**config.mk**
```make
export PLATFORM = ihp-sg13g2
export DESIGN_NAME = inv_sequencer
export DESIGN_NICKNAME = d
export VERILOG_FILES = /design/src/rtl/alu_pkg.sv /design/src/rtl/inv_sequencer.sv
export SDC_FILE = /design/constraint.sdc
export NUM_CORES = 1
export LEC_CHECK = 0
export BUFFER_PORTS_ARGS = -buffer_cell sg13g2_buf_2
export CAP_MARGIN = 15
export CORE_UTILIZATION = 40
export CTS_CLUSTER_SIZE = 6
export DETAILED_ROUTE_END_ITERATION = 7
export GPL_ROUTABILITY_DRIVEN = 1
export GPL_TIMING_DRIVEN = 1
export PLACE_DENSITY = 0.68
export SLEW_MARGIN = 10
export SYNTH_ARGS = -nofsm -noshare
export SYNTH_HDL_FRONTEND = slang
export SYNTH_SLANG_ARGS = --single-unit
```
**constraint.sdc**
```tcl
create_clock -name clk -period 1.1 [get_ports clk]
set_input_delay 0.22 -clock clk [delete_from_list [all_inputs] [get_ports clk]]
set_output_delay 0.22 -clock clk [all_outputs]
set_load 0.01 [all_outputs]
```
**src/rtl/alu_pkg.sv**
```systemverilog
// Shared definitions for the field ALU and its control stages: op codes,
// exponent width and the inversion-exponent bit lookup.
package alu_pkg;

    typedef enum logic [1:0] {
        OP_PRECAL = 2'd0,
        OP_DOUBLE = 2'd1,
        OP_DIVINV = 2'd2,
        OP_DIVMUL = 2'd3
    } alu_op_t;

    localparam int EXP_BITS = 255;

    typedef enum logic [2:0] {
        S_IDLE,
        S_INIT,
        S_ISSUE,
        S_WAIT,
        S_FISSUE,
        S_FWAIT,
        S_DONE
    } inv_state_t;

    // Low five bits of q-2 = 2^255-21; every bit from 5 upward is one.
    localparam logic [4:0] EXP_LOW_BITS = 5'b01011;

    function automatic logic ebit(input logic [7:0] i);
        if (i >= 8'd5) begin
            return 1'b1;
        end
        return EXP_LOW_BITS[i[2:0]];
    endfunction

endpackage

```
**src/rtl/inv_sequencer.sv**
```systemverilog
// Fermat-inversion sequencer: walks the exponent q-2 MSB first, issuing one
// DIV-INV op per bit and a closing DIV-MUL op, with an ALU response timeout.
module inv_sequencer #(
    parameter int EXP_BITS = alu_pkg::EXP_BITS,
    parameter int TIMEOUT  = 15
) (
    input  logic       clk,
    input  logic       rst,
    input  logic       start,
    input  logic       alu_ready,
    output logic       alu_valid,
    output logic [1:0] alu_state,
    output logic       alu_consecutive_flag,
    output logic       lut_init_we,
    output logic       busy,
    output logic       done,
    output logic       err
);
    import alu_pkg::*;

    inv_state_t state_reg, state_next;
    logic [7:0] idx_reg, idx_next;
    logic [3:0] tcnt_reg, tcnt_next;
    logic       err_reg, err_next;
    alu_op_t    op_sel;

    always_ff @(posedge clk or posedge rst) begin
        if (rst) begin
            state_reg <= S_IDLE;
            idx_reg   <= '0;
            tcnt_reg  <= '0;
            err_reg   <= 1'b0;
        end else begin
            state_reg <= state_next;
            idx_reg   <= idx_next;
            tcnt_reg  <= tcnt_next;
            err_reg   <= err_next;
        end
    end

    always_comb begin
        state_next           = state_reg;
        idx_next             = idx_reg;
        tcnt_next            = '0;
        err_next             = err_reg;
        alu_valid            = 1'b0;
        op_sel               = OP_DIVINV;
        alu_consecutive_flag = 1'b0;
        lut_init_we          = 1'b0;
        done                 = 1'b0;

        unique case (state_reg)
            S_IDLE: begin
                if (start) begin
                    state_next = S_INIT;
                    idx_next   = 8'(EXP_BITS - 1);
                    err_next   = 1'b0;
                end
            end
            S_INIT: begin
                lut_init_we = 1'b1;
                state_next  = S_ISSUE;
            end
            S_ISSUE: begin
                alu_valid            = 1'b1;
                alu_consecutive_flag = ebit(idx_reg);
                state_next           = S_WAIT;
            end
            S_WAIT: begin
                // The ALU samples the flag mid-op, so it must hold through WAIT.
                alu_consecutive_flag = ebit(idx_reg);
                if (alu_ready) begin
                    if (idx_reg == 8'd0) begin
                        state_next = S_FISSUE;
                    end else begin
                        idx_next   = idx_reg - 8'd1;
                        state_next = S_ISSUE;
                    end
                end else if (tcnt_reg == 4'(TIMEOUT - 1)) begin
                    err_next   = 1'b1;
                    state_next = S_IDLE;
                end else begin
                    tcnt_next = tcnt_reg + 4'd1;
                end
            end
            S_FISSUE: begin
                alu_valid  = 1'b1;
                op_sel     = OP_DIVMUL;
                state_next = S_FWAIT;
            end
            S_FWAIT: begin
                op_sel = OP_DIVMUL;
                if (alu_ready) begin
                    state_next = S_DONE;
                end else if (tcnt_reg == 4'(TIMEOUT - 1)) begin
                    err_next   = 1'b1;
                    state_next = S_IDLE;
                end else begin
                    tcnt_next = tcnt_reg + 4'd1;
                end
            end
            S_DONE: begin
                done       = 1'b1;
                state_next = S_IDLE;
            end
            default: begin
                state_next = S_IDLE;
            end
        endcase
    end

    assign alu_state = op_sel;
    assign busy      = (state_reg != S_IDLE);
    assign err       = err_reg;

endmodule
```
After elaboration in Yosys (flattened, before gate mapping):

Memory sizes are Yosys's and may differ from the RTL's.
Cells that the tools add are included.

* magnitude comparators: 2
* reduce and logical (&&, ||, !) cells: 10
* muxes and demuxes: 29
* add/subtract/negate cells: 2
* equality and inequality tests: 12

Operator list (count)
* 2-to-1 mux 8 bit: 3
* case mux 3 bit (6 select lines): 1
* case mux 8 bit (2 select lines): 1
* 2-to-1 mux 3 bit: 5
* 2-to-1 mux 1 bit: 14
* 2-to-1 mux 4 bit: 3
* == test 3 bit (second input constant): 3
* greater-or-equal comparator 8 x 3 -> 1 bit (second input constant): 1
* zero test 8 bit: 1
* inequality test 2 bit (second input constant): 4
* AND reduction 4 bit: 2
* subtractor 8 x 1 -> 8 bit (second input constant): 1
* == test 3 x 2 -> 1 bit (second input constant): 2
* OR reduction 2 bit: 3
* adder 4 x 1 -> 4 bit (second input constant): 1
* == test 4 bit (second input constant): 1
* < comparator 3 x 4 -> 1 bit (second input constant): 1
* case mux 1 bit (2 select lines): 2
* nonzero test 2 bit: 2
* == test 3 x 1 -> 1 bit (second input constant): 1
* zero test 3 bit: 1
* nonzero test 3 bit: 1
* inequality test 2 x 1 -> 1 bit (second input constant): 1

* bits in registers: 16
* memory bits (read-only): 8
* input bits: 4
* word-level logic and storage cells: 60
* memories: 1

Memories
* (name not given): depth 8, width 1, rd ports 1, clocked after Yosys merged registers in 0, write ports 0, line alu_pkg.sv:31 `return EXP_LOW_BITS[i[2:0]];`

Longest topological paths before layout:

Gate-level depths: netlist of run 1.

* word-level depth: 5
* gate-level depth with buffers: 6
* gate-level depth less buffers: 4

Least setup slack after synthesis of run 1:

Ideal clock, no wire load.

* path type: reg2reg
* start point: register idx_reg[0]
* end point: register idx_reg[0]
* library setup time: 118 ps
* clock period less this slack: 1060 ps
* cell stages (with the launch flop): 7
* required time: 982 ps
* arrival: 943 ps
* slack: 40 ps
* cells stage by stage: dfrbpq_1 or3_1 buf_4 or4_1 a22oi_1 buf_4 mux2_1

* cells in the longest elaborated chain, start to end: 4
* elaborated cells between the ends (all ways): 7
* those cells by class: add/sub (1); eq/ne (1); mux (3); reduce/logical (2)

RTL lines
* start: declaration: line inv_sequencer.sv:22 `logic [7:0] idx_reg, idx_next;`
* start signal: assignment: line inv_sequencer.sv:35 `idx_reg <= idx_next;`
* subtractor 8 x 1 -> 8 bit: line inv_sequencer.sv:76 `idx_next = idx_reg - 8'd1;`
* 2-to-1 mux 8 bit: line inv_sequencer.sv:73 `if (idx_reg == 8'd0) begin`
* 2-to-1 mux 8 bit: line inv_sequencer.sv:72 `if (alu_ready) begin`
* case mux 8 bit (2 select lines): line inv_sequencer.sv:52 `unique case (state_reg)`

Parallel ways exist; a longest one is shown, timed or not. The select of a mux whose other input is x is not followed.
A chain may end at the register's enable or synchronous reset.

Worst setup path in the final report of run 1:

* start point: register idx_reg[4]
* end point: output port alu_consecutive_flag

* cells in the longest elaborated chain, start to end: 5
* elaborated cells between the ends (all ways): 7
* those cells by class: order compare (1); mux (6)

RTL lines
* greater-or-equal comparator 8 x 3 -> 1 bit (*): line alu_pkg.sv:28 `if (i >= 8'd5) begin`
* 2-to-1 mux 1 bit (*): line alu_pkg.sv:28
* 2-to-1 mux 1 bit: line inv_sequencer.sv:52
* 2-to-1 mux 1 bit: line alu_pkg.sv:31
* case mux 1 bit (2 select lines) (*): line inv_sequencer.sv:52
* end: declaration: line inv_sequencer.sv:13 `output logic alu_consecutive_flag,`

Every way passes the cells marked *; elsewhere a longest branch is shown, timed or not. The select of a mux whose other input is x is not followed.

==> reports/metrics.cfg, run 1 <==
[run_status]
status = finished, final reports clean

[worst_setup_path]
crit_arrival_ns = 0.86
worstPathRequired_ns = 0.88
slowest_stage = dfrbpq_2
cpPeakStageDelay_ns = 0.20
critical_path.max_fanout = 4
crit_family = simple AND/OR/NAND/NOR gates
cp-end-kind = primary output
r2r-start = idx_reg[4]$_DFFE_PP0P_
critPathBufInv = 1
startpoint_type = flip-flop
crit_type = flip-flop to primary output
critical_path.startpoint = idx_reg[4]$_DFFE_PP0P_
worstPathCellList = or3_2, nor4_2, a21oi_1, buf_2

[routing]
vias = 866
routed_wl_um = 3000
dr.pass1.iters = 4
drt_iter0_markers = 60
remaining_drc_errors = 0
ant_nets = 0
vias_per_cell = 6.10
post_drt_wl_per_cell_um = 21.1

[yosys]
synth_nets = 117
synth_comb_area_leader = simple AND/OR/NAND/NOR gates
yosysUniqueCellTypes = 31
synth-seq-cells = 16
yosys_warnings = 1
synthMuxAreaShare_pct = 1.05
avgSynthCellArea_um2 = 15.3
netlist_area_mm2 = 0.00173
synthXorXnorAreaFrac_pct = 3.36
synthCells = 113
synth_compound_area_share_pct = 14.7
synth-simple-area-share_pct = 26.9
ys_seq_area_share_pct = 45.4

[power_and_ir_drop]
p_leak_nw = 147
power_frac_clock_pct = 10.1
swShare_pct = 30.2
p_comb_share_pct = 36.2
power_report.internal_total_mw = 1.48
peakVddDrop_mv = 6.47
power_switching_mw = 0.640
p_total_mw = 2.12
cellPowerDensity_mw_per_mm2 = 1070
pwr-share-seq_pct = 53.8

[cells_and_area]
final_util_pct = 47.1
fin_cells = 142
largest_reg_flops = 8
fin_area_mm2 = 0.00197
drive_gt1_share_pct = 21.1
antennaDiodeCount = 0
nets = 148
area_delta_synth_final_pct = 14.4

[clock_tree]
clock_path_buffers = 2
htreeDepth = 2
root_buffer = buf_2
worstSkewPairLatency_ns = 0.18
cts_sinks = 16
cts_tree = done
cts_hold_buf = 0
cts_buffers = 5
clk_pin_slew_ns = 0.05

[timing]
worstMarginPinSlew_ns = 0.202
finalHoldWorstSlack_ns = 0.250
max_freq_ghz = 0.928
relSlewSlack_pct = 92.0
rsz0062_at_grt = true
setup_slack_ns = 0.0228
drv_fanout = 0
setup_violations = 0
skew_ns = 0.00334
hold_violations = 0
final_max_slew_viol_count = 0
fin_crit_ns = 1.08
finalSetupTns_ns = 0
finalCritPeriodShare_pct = 97.9

[floorplan]
initial_utilization_pct = 41.1
io-pin-count = 12
core_area_mm2 = 0.00419
die_w_um = 101
tap_cells = 0
die_h_um = 101
num_rows = 17
dieArea_mm2 = 0.0101

[placed_design]
placed_cells = 133
place_ws_ns = 0.0339
io_buffer_count = 10
gp_congestion = 0.506
placed_area_mm2 = 0.00187
dp_hpwl_um = 2290

[grt]
grt_pass1_vias = 857
grt_pass1_wl_um = 5080
antenna_found_initial = 0
gr-total-overflow = 0
grt_use_total_pct = 4.77
grt_max_degree = 9

[run]
cap_violations = 0

[hold_path]
worstHoldStart = alu_ready
hold_path.class = input port to flip-flop

[routing by layer]
| layer | vias up | GRT usage [%] | wire (um) |
|---|---|---|---|
| Metal1 | 459 | - | - |
| Metal2 | 375 | 12.9 | 1590 |
| Metal3 | 32 | 6.79 | 1220 |
| Metal4 | 0 | 0.199 | 185 |
| Metal5 | - | 0 | 0 |
[cells in the mapped netlist]
cell	n	area [um2]
and3_1	1	12.7
a221oi_1	9	131
nor2_1	11	79.8
buf_8	1	23.6
a21oi_1	5	45.4
or3_2	1	14.5
mux2_1	1	18.1
nor4_1	1	10.9
xor2_1	3	43.5
inv_1	12	65.3
tiehi	1	7.26
dfrbpq_1	16	784
or4_1	1	14.5
nor2b_1	1	9.07
o21ai_1	6	54.4
nor3_1	12	109
buf_1	2	14.5
xnor2_1	1	14.5
nand2_1	4	29.0
nand3b_1	1	12.7
inv_2	1	7.26
buf_4	2	29.0
and2_1	5	45.4
a22oi_1	1	10.8
or2_1	1	9.07
or2_2	1	10.9
a21o_1	1	12.7
or3_1	1	12.7
nor2_2	2	21.8
nand3_1	2	18.1
nand2b_1	6	54.4
[logic make-up (layout without fill, tap and decap cells)]
family,count (synthesis),count (layout)
other cells,1,1
mux,1,1
compound gates,22,22
buf+inv,18,47
flops,16,16
xor+xnor,4,4
simple gates,51,51
[placed cells by master (no fill, tap or decap), types with 2 or more instances in the layout]
cell type | netlist | layout
inv_1 | 12 | 12
o21ai_1 | 6 | 6
nor2_1 | 11 | 11
nand2b_1 | 6 | 6
buf_1 | 2 | 15
a221oi_1 | 9 | 9
nor3_1 | 12 | 12
buf_2 | 0 | 17
nand3_1 | 2 | 2
xor2_1 | 3 | 3
and2_1 | 5 | 5
nor2_2 | 2 | 2
buf_4 | 2 | 2
nand2_1 | 4 | 4
dfrbpq_2 | 0 | 4
a21oi_1 | 5 | 4
dfrbpq_1 | 16 | 12
[power by group through the flow]
stage	Clock (mW)	Combinational [mW]	Sequential, mW
after floorplan	0	0.518	1.14
after global placement	0	0.707	1.13
after detailed placement	0	0.737	1.14
after CTS	0.225	0.744	1.13
after global routing	0.252	0.857	1.16
final	0.213	0.766	1.14
[worst paths after layout]
path / depth (start not counted) / endpoint / slack [ns]
setup / recovery: 4 / alu_consecutive_flag / 0.02
hold / removal: 3 / state_reg[1]$_DFFE_PP0P_ / 0.25
setup reg to reg: 5 / idx_reg[1]$_DFFE_PP0P_ / 0.03
hold reg to reg: 2 / err$_DFFE_PP0P_ / 0.31
max in group asynchronous: 3 / tcnt_reg[0]$_DFF_PP0_ / 0.49
min in group asynchronous: 2 / state_reg[2]$_DFFE_PP0P_ / 0.40
[worst reg2reg max path: cells and delay by family (launching register included)]
family / cells / stage delay [ns]
compound gates: 2 / 0.19
buf+inv: 1 / 0.14
flops: 1 / 0.20
simple gates: 2 / 0.41
[cell type report]
type / instances / area [um2]
fillers: 258 / 2220
multi-input cells: 78 / 811
flip-flops and latches: 16 / 791
repair buffers: 29 / 247
inverters: 13 / 72.6
clock buffers: 5 / 45.4
tie cells: 1 / 7.26
[repair_timing]
item,4_1_cts,5_1_grt
pin swaps,0,5
setup buffers,0,4
resized for setup,2,6
setup endpoints to repair,1,12
Power figures use the tool's default switching activity.
==> inputs of run 2 (changes only) <==
Settings changed: CORE_MARGIN set to 20.
==> run 2 against run 1 <==
- non-clock buffer count fell by 2
- combinational power fell by 1%
- register-to-register slack barely moved
- global-route usage fell by 0.92 points
- via count fell by 1.2%
- clock skew rose by 0.0023 ns
- fmax rose by 0.43%
- critical path depth rose by 1
==> reports/metrics.cfg, run 2 (synthesis gave the netlist of run 1 again) <==
[floorplan]
initial_utilization_pct = 43.7  ; +2.6 points
die_h_um = 106  ; +5.0%
num_rows = 16  ; -1
core_area_mm2 = 0.00395  ; -5.9%
tap_cells = 0  ; unchanged
dieArea_mm2 = 0.0112  ; +10%
die_w_um = 106  ; +5.0%
io-pin-count = 12  ; unchanged

[timing]
finalSetupTns_ns = 0  ; unchanged
fin_crit_ns = 1.07  ; -0.00464 ns
max_freq_ghz = 0.932  ; +0.43%
setup_violations = 0  ; unchanged
hold_violations = 0  ; unchanged
rsz0062_at_grt = true
finalCritPeriodShare_pct = 97.5  ; -0.42 points
finalHoldWorstSlack_ns = 0.246  ; -0.00380 ns
skew_ns = 0.00564  ; +0.00230 ns
drv_fanout = 0  ; unchanged
worstMarginPinSlew_ns = 0.168  ; -0.0341 ns
relSlewSlack_pct = 93.3  ; +1.4 points
final_max_slew_viol_count = 0  ; unchanged

[power_and_ir_drop]
power_switching_mw = 0.625  ; -2.3%
p_total_mw = 2.10  ; -1.0%
p_leak_nw = 132  ; -9.8%
pwr-share-seq_pct = 54.1  ; +0.3 points
cellPowerDensity_mw_per_mm2 = 1080  ; +0.37%
p_comb_share_pct = 36.0  ; -0.2 points
power_report.internal_total_mw = 1.47  ; -0.47%
power_frac_clock_pct = 9.9  ; -0.2 points
peakVddDrop_mv = 4.39  ; -32%
swShare_pct = 29.8  ; -0.38 points

[worst_setup_path]
crit_arrival_ns = 1.13  ; +0.27 ns
crit_type = flip-flop to flip-flop
crit_family = simple AND/OR/NAND/NOR gates
worstPathRequired_ns = 1.15  ; +0.27 ns
slowest_stage = or4_1
critical_path.max_fanout = 8  ; +4
startpoint_type = flip-flop
critPathBufInv = 1  ; unchanged
worstPathCellList = or3_2, or4_1, a22oi_1, buf_4, a221oi_1
reg2reg_depth = 5  ; unchanged
cpPeakStageDelay_ns = 0.23  ; +0.03 ns
cp-end-kind = flip-flop
cp.depth = 5  ; +1

[placed_design]
io_buffer_count = 10  ; unchanged
placed_cells = 132  ; -0.75%
dp_hpwl_um = 2290  ; -0.28%
gp_congestion = 0.474  ; -6.3%
placed_area_mm2 = 0.00185  ; -0.97%

[cells_and_area]
final_common_cell = buf_2
final_cell_mix = 17 x buf_2, 14 x buf_1, 12 x inv_1, 12 x nor3_1, 12 x dfrbpq_1
fin_area_mm2 = 0.00195  ; -1.4%
drive_gt1_share_pct = 20.0  ; -1.1 points
nets = 146  ; -1.4%
antennaDiodeCount = 0  ; unchanged
fin_cells = 140  ; -1.4%
area_delta_synth_final_pct = 12.8
largest_reg_flops = 8  ; unchanged

[routing]
vias = 856  ; -1.2%
ant_nets = 0  ; unchanged
post_drt_wl_per_cell_um = 20.9  ; -0.84%
drt_iter0_markers = 75  ; +25%
vias_per_cell = 6.11  ; +0.26%
remaining_drc_errors = 0  ; unchanged
dr.pass1.iters = 4  ; unchanged
routed_wl_um = 2930  ; -2.2%

[grt]
grt_max_degree = 9  ; unchanged
grt_pass1_wl_um = 4570  ; -10%
grt_use_total_pct = 3.85  ; -0.92 points
antenna_found_initial = 0  ; unchanged
grt_pass1_vias = 808  ; -5.7%
gr-total-overflow = 0  ; unchanged

[clock_tree]
cts_tree = done
root_buffer = buf_2
worstSkewPairLatency_ns = 0.19  ; about the same
clk_pin_slew_ns = 0.05  ; about the same
cts_buffers = 5  ; unchanged
clock_path_buffers = 2  ; unchanged
cts_sinks = 16  ; unchanged
cts_hold_buf = 0  ; unchanged
htreeDepth = 2  ; unchanged

[run]
cap_violations = 0  ; unchanged

[run_status]
status = finished, final reports clean

[hold_path]
hold_path.class = input port to flip-flop
worstHoldPathCells = 3  ; unchanged

[run 2: layer usage]
layer | wire length [um] | vias up | track usage, %
Metal3 | 1270 | 14 | 6.38
Metal1 | - | 455 | -
Metal4 | 72 | 0 | 0
Metal5 | 0 | - | 0
Metal2 | 1590 | 387 | 9.41
[run 2: per-stage QoR]
stage	util, %	setup slack, ns
finish	49.3	0.0275
global route	49.3	-0.0330
CTS	48.4	0.00326
detailed placement	47.0	0.0453
global placement	47.0	0.0696
floorplan	-	0.0396
[run 2: final timing paths]
kind / from / to / slack [ns]
worst max-delay path: idx_reg[3]$_DFFE_PP0P_ / idx_reg[2]$_DFFE_PP0P_ / 0.03
max in group asynchronous: rst / idx_reg[2]$_DFFE_PP0P_ / 0.53
min in group asynchronous: rst / idx_reg[5]$_DFFE_PP0P_ / 0.36
worst max register to register: idx_reg[3]$_DFFE_PP0P_ / idx_reg[2]$_DFFE_PP0P_ / 0.03
worst min register to register: idx_reg[5]$_DFFE_PP0P_ / idx_reg[5]$_DFFE_PP0P_ / 0.32
worst min-delay path: alu_ready / state_reg[1]$_DFFE_PP0P_ / 0.25
[run 2: cell type report]
cell class	count	area [um2]
multi-input combinational	78	806
tie	1	7.26
clock buffer	5	45.4
timing repair buffer	27	225
fill	241	2000
inverter	13	72.6
sequential	16	791
[run 2: timing repair]
action / in CTS / in global routing
pin swaps: 0 / 10
setup buffers: 0 / 3
hold endpoints to repair: 0 / 0
endpoints found under the setup margin: 1 / 11
resized for setup: 2 / 5
[run 2: worst register-to-register path, stage delays in order, from the launching register on]
cell and delay (ns):
dfrbpq_1 0.19, or3_2 0.20, or4_1 0.23, a22oi_1 0.11, buf_4 0.14, a221oi_1 0.08
[run 2: power by group through the flow]
stage / clock network (mW) / logic, mW / registers, mW
after floorplan: 0 / 0.518 / 1.14
after global placement: 0 / 0.703 / 1.13
after detailed placement: 0 / 0.717 / 1.14
after CTS: 0.215 / 0.722 / 1.13
after global routing: 0.241 / 0.834 / 1.14
final: 0.207 / 0.756 / 1.13
==> inputs of run 3 (changes only) <==
Settings changed: CTS_BUF_LIST set to sg13g2_buf_4.
==> run 3 against run 2 <==
- utilization grew 0.64 points
- hold slack better by 0.0022 ns
- non-clock buffer count unchanged
- largest cell class unchanged
==> reports/metrics.cfg, run 3 (synthesis gave the netlist of run 1 again) <==
[timing]
finalCritPeriodShare_pct = 98.2  ; +0.75 points
setup_slack_ns = 0.0193  ; -0.00823 ns
hold_violations = 0  ; unchanged
max_freq_ghz = 0.925  ; -0.76%
relSlewSlack_pct = 93.4  ; about the same
skew_ns = 0.00310  ; -0.00254 ns
worstMarginPinSlew_ns = 0.166  ; -0.00152 ns
finalSetupTns_ns = 0  ; unchanged
fin_crit_ns = 1.08  ; +0.00823 ns
setup_violations = 0  ; unchanged
final_max_slew_viol_count = 0  ; unchanged
rsz0062_at_grt = true
drv_fanout = 0  ; unchanged

[placed_design]
placed_cells = 132  ; unchanged
placed_area_mm2 = 0.00185  ; unchanged
gp_congestion = 0.474  ; unchanged
dp_hpwl_um = 2290  ; unchanged
place_ws_ns = 0.0453  ; unchanged
io_buffer_count = 10  ; unchanged

[clock_tree]
root_buffer = buf_4
htreeDepth = 2  ; unchanged
cts_tree = done
clock_path_buffers = 2  ; unchanged
cts_buffers = 5  ; unchanged
clk_pin_slew_ns = 0.03  ; -0.02 ns
worstSkewPairLatency_ns = 0.18  ; about the same
cts_sinks = 16  ; unchanged

[floorplan]
dieArea_mm2 = 0.0112  ; unchanged
die_w_um = 106  ; unchanged
num_rows = 16  ; unchanged
core_area_mm2 = 0.00395  ; unchanged
tap_cells = 0  ; unchanged
initial_utilization_pct = 43.7  ; unchanged
io-pin-count = 12  ; unchanged
die_h_um = 106  ; unchanged

[cells_and_area]
seq_area_um2 = 791  ; unchanged
largest_reg_flops = 8  ; unchanged
antennaDiodeCount = 0  ; unchanged
drive_gt1_share_pct = 19.3  ; -0.71 points
final_cell_mix = 15 x buf_1, 12 x inv_1, 12 x nor3_1, 12 x dfrbpq_1
area_delta_synth_final_pct = 14.3
nets = 146  ; unchanged
fin_area_mm2 = 0.00197  ; +1.3%
fin_cells = 140  ; unchanged
final_common_cell = buf_1
multi_input_area_um2 = 806  ; unchanged
num-fill-cells = 239  ; -0.83%

[routing]
remaining_drc_errors = 0  ; unchanged
vias = 846  ; -1.2%
vias_per_cell = 6.04  ; -1.2%
dr.pass1.iters = 4  ; unchanged
routed_wl_um = 2910  ; -0.85%
drt_iter0_markers = 67  ; -11%
post_drt_wl_per_cell_um = 20.8  ; -0.85%
ant_nets = 0  ; unchanged

[grt]
grt_use_total_pct = 3.86  ; +0.0095 points
gr-total-overflow = 0  ; unchanged
antenna_found_initial = 0  ; unchanged
grt_pass1_wl_um = 4590  ; +0.31%
grt_max_degree = 9  ; unchanged
grt_pass1_vias = 806  ; -0.25%

[worst_setup_path]
crit_arrival_ns = 0.86  ; -0.27 ns
startpoint_type = flip-flop
cp-end-kind = primary output
worstPathRequired_ns = 0.88  ; -0.27 ns
crit_type = flip-flop to primary output
critical_path.max_fanout = 3  ; -5

[power_and_ir_drop]
p_leak_nw = 132  ; -0.65%
peakVddDrop_mv = 4.54  ; +3.4%
cellPowerDensity_mw_per_mm2 = 1100  ; +2.6%
p_total_mw = 2.18  ; +3.9%

[run_status]
status = finished, final reports clean

[hold_path]
hold_path.class = input port to flip-flop

[run]
cap_violations = 0  ; unchanged

-- run 3: cell types whose count changed in the layout (fill, tap and decap cells not counted) --
cell,previous run,this run
buf_2,17,11
buf_1,14,15
buf_4,1,6
-- run 3: final timing paths --
| kind | from | slack (ns) | endpoint | cells after the start |
|---|---|---|---|---|
| max in group asynchronous | rst | 0.52 | state_reg[1]$_DFFE_PP0P_ | 3 |
| worst max register to register | idx_reg[4]$_DFFE_PP0P_ | 0.07 | idx_reg[2]$_DFFE_PP0P_ | 5 |
| min in group asynchronous | rst | 0.36 | idx_reg[5]$_DFFE_PP0P_ | 2 |
| worst min register to register | idx_reg[5]$_DFFE_PP0P_ | 0.31 | idx_reg[5]$_DFFE_PP0P_ | 2 |
| worst max-delay path | idx_reg[4]$_DFFE_PP0P_ | 0.02 | alu_consecutive_flag | 4 |
| worst min-delay path | alu_ready | 0.25 | state_reg[1]$_DFFE_PP0P_ | 3 |
-- run 3: routing by layer --
metal / wire length (um) / global-route usage, %
Metal5: 0 / 0
Metal3: 1260 / 6.38
Metal4: 101 / 0
Metal2: 1540 / 9.46
-- run 3: critical path, stage by stage (launching register included) --
cell and delay [ns]:
dfrbpq_2 0.18, or3_2 0.20, nor4_2 0.12, a21oi_1 0.08, buf_2 0.09
-- run 3: repair_timing --
| item | in CTS | in global routing |
|---|---|---|
| hold buffers | 0 | 0 |
| setup buffers | 0 | 3 |
| pin swaps | 0 | 3 |
| setup endpoints to repair | 1 | 10 |
| resized for setup | 1 | 5 |
-- run 3: cell type report --
| cell class | count | area share, % |
|---|---|---|
| clock buffers | 5 | 3.68 |
| tie cells | 1 | 0.368 |
| flip-flops and latches | 16 | 40.1 |
| inverters | 13 | 3.68 |
| repair buffers | 27 | 11.3 |
| multi-input cells | 78 | 40.8 |
-- run 3: stage by stage --
stage	hold slack, ns	utilization [%]
2_1_floorplan	0.282	-
3_3_place_gp	0.305	47.0
3_5_place_dp	0.310	47.0
4_1_cts	0.246	49.1
5_1_grt	0.246	50.0
6_report	0.248	50.0
-- run 3: where the power goes --
group,switching (mW),total [mW],internal (mW)
Clock,0.123,0.289,0.166
Combinational,0.416,0.755,0.339
Sequential,0.0904,1.13,1.04
Total,0.630,2.18,1.55
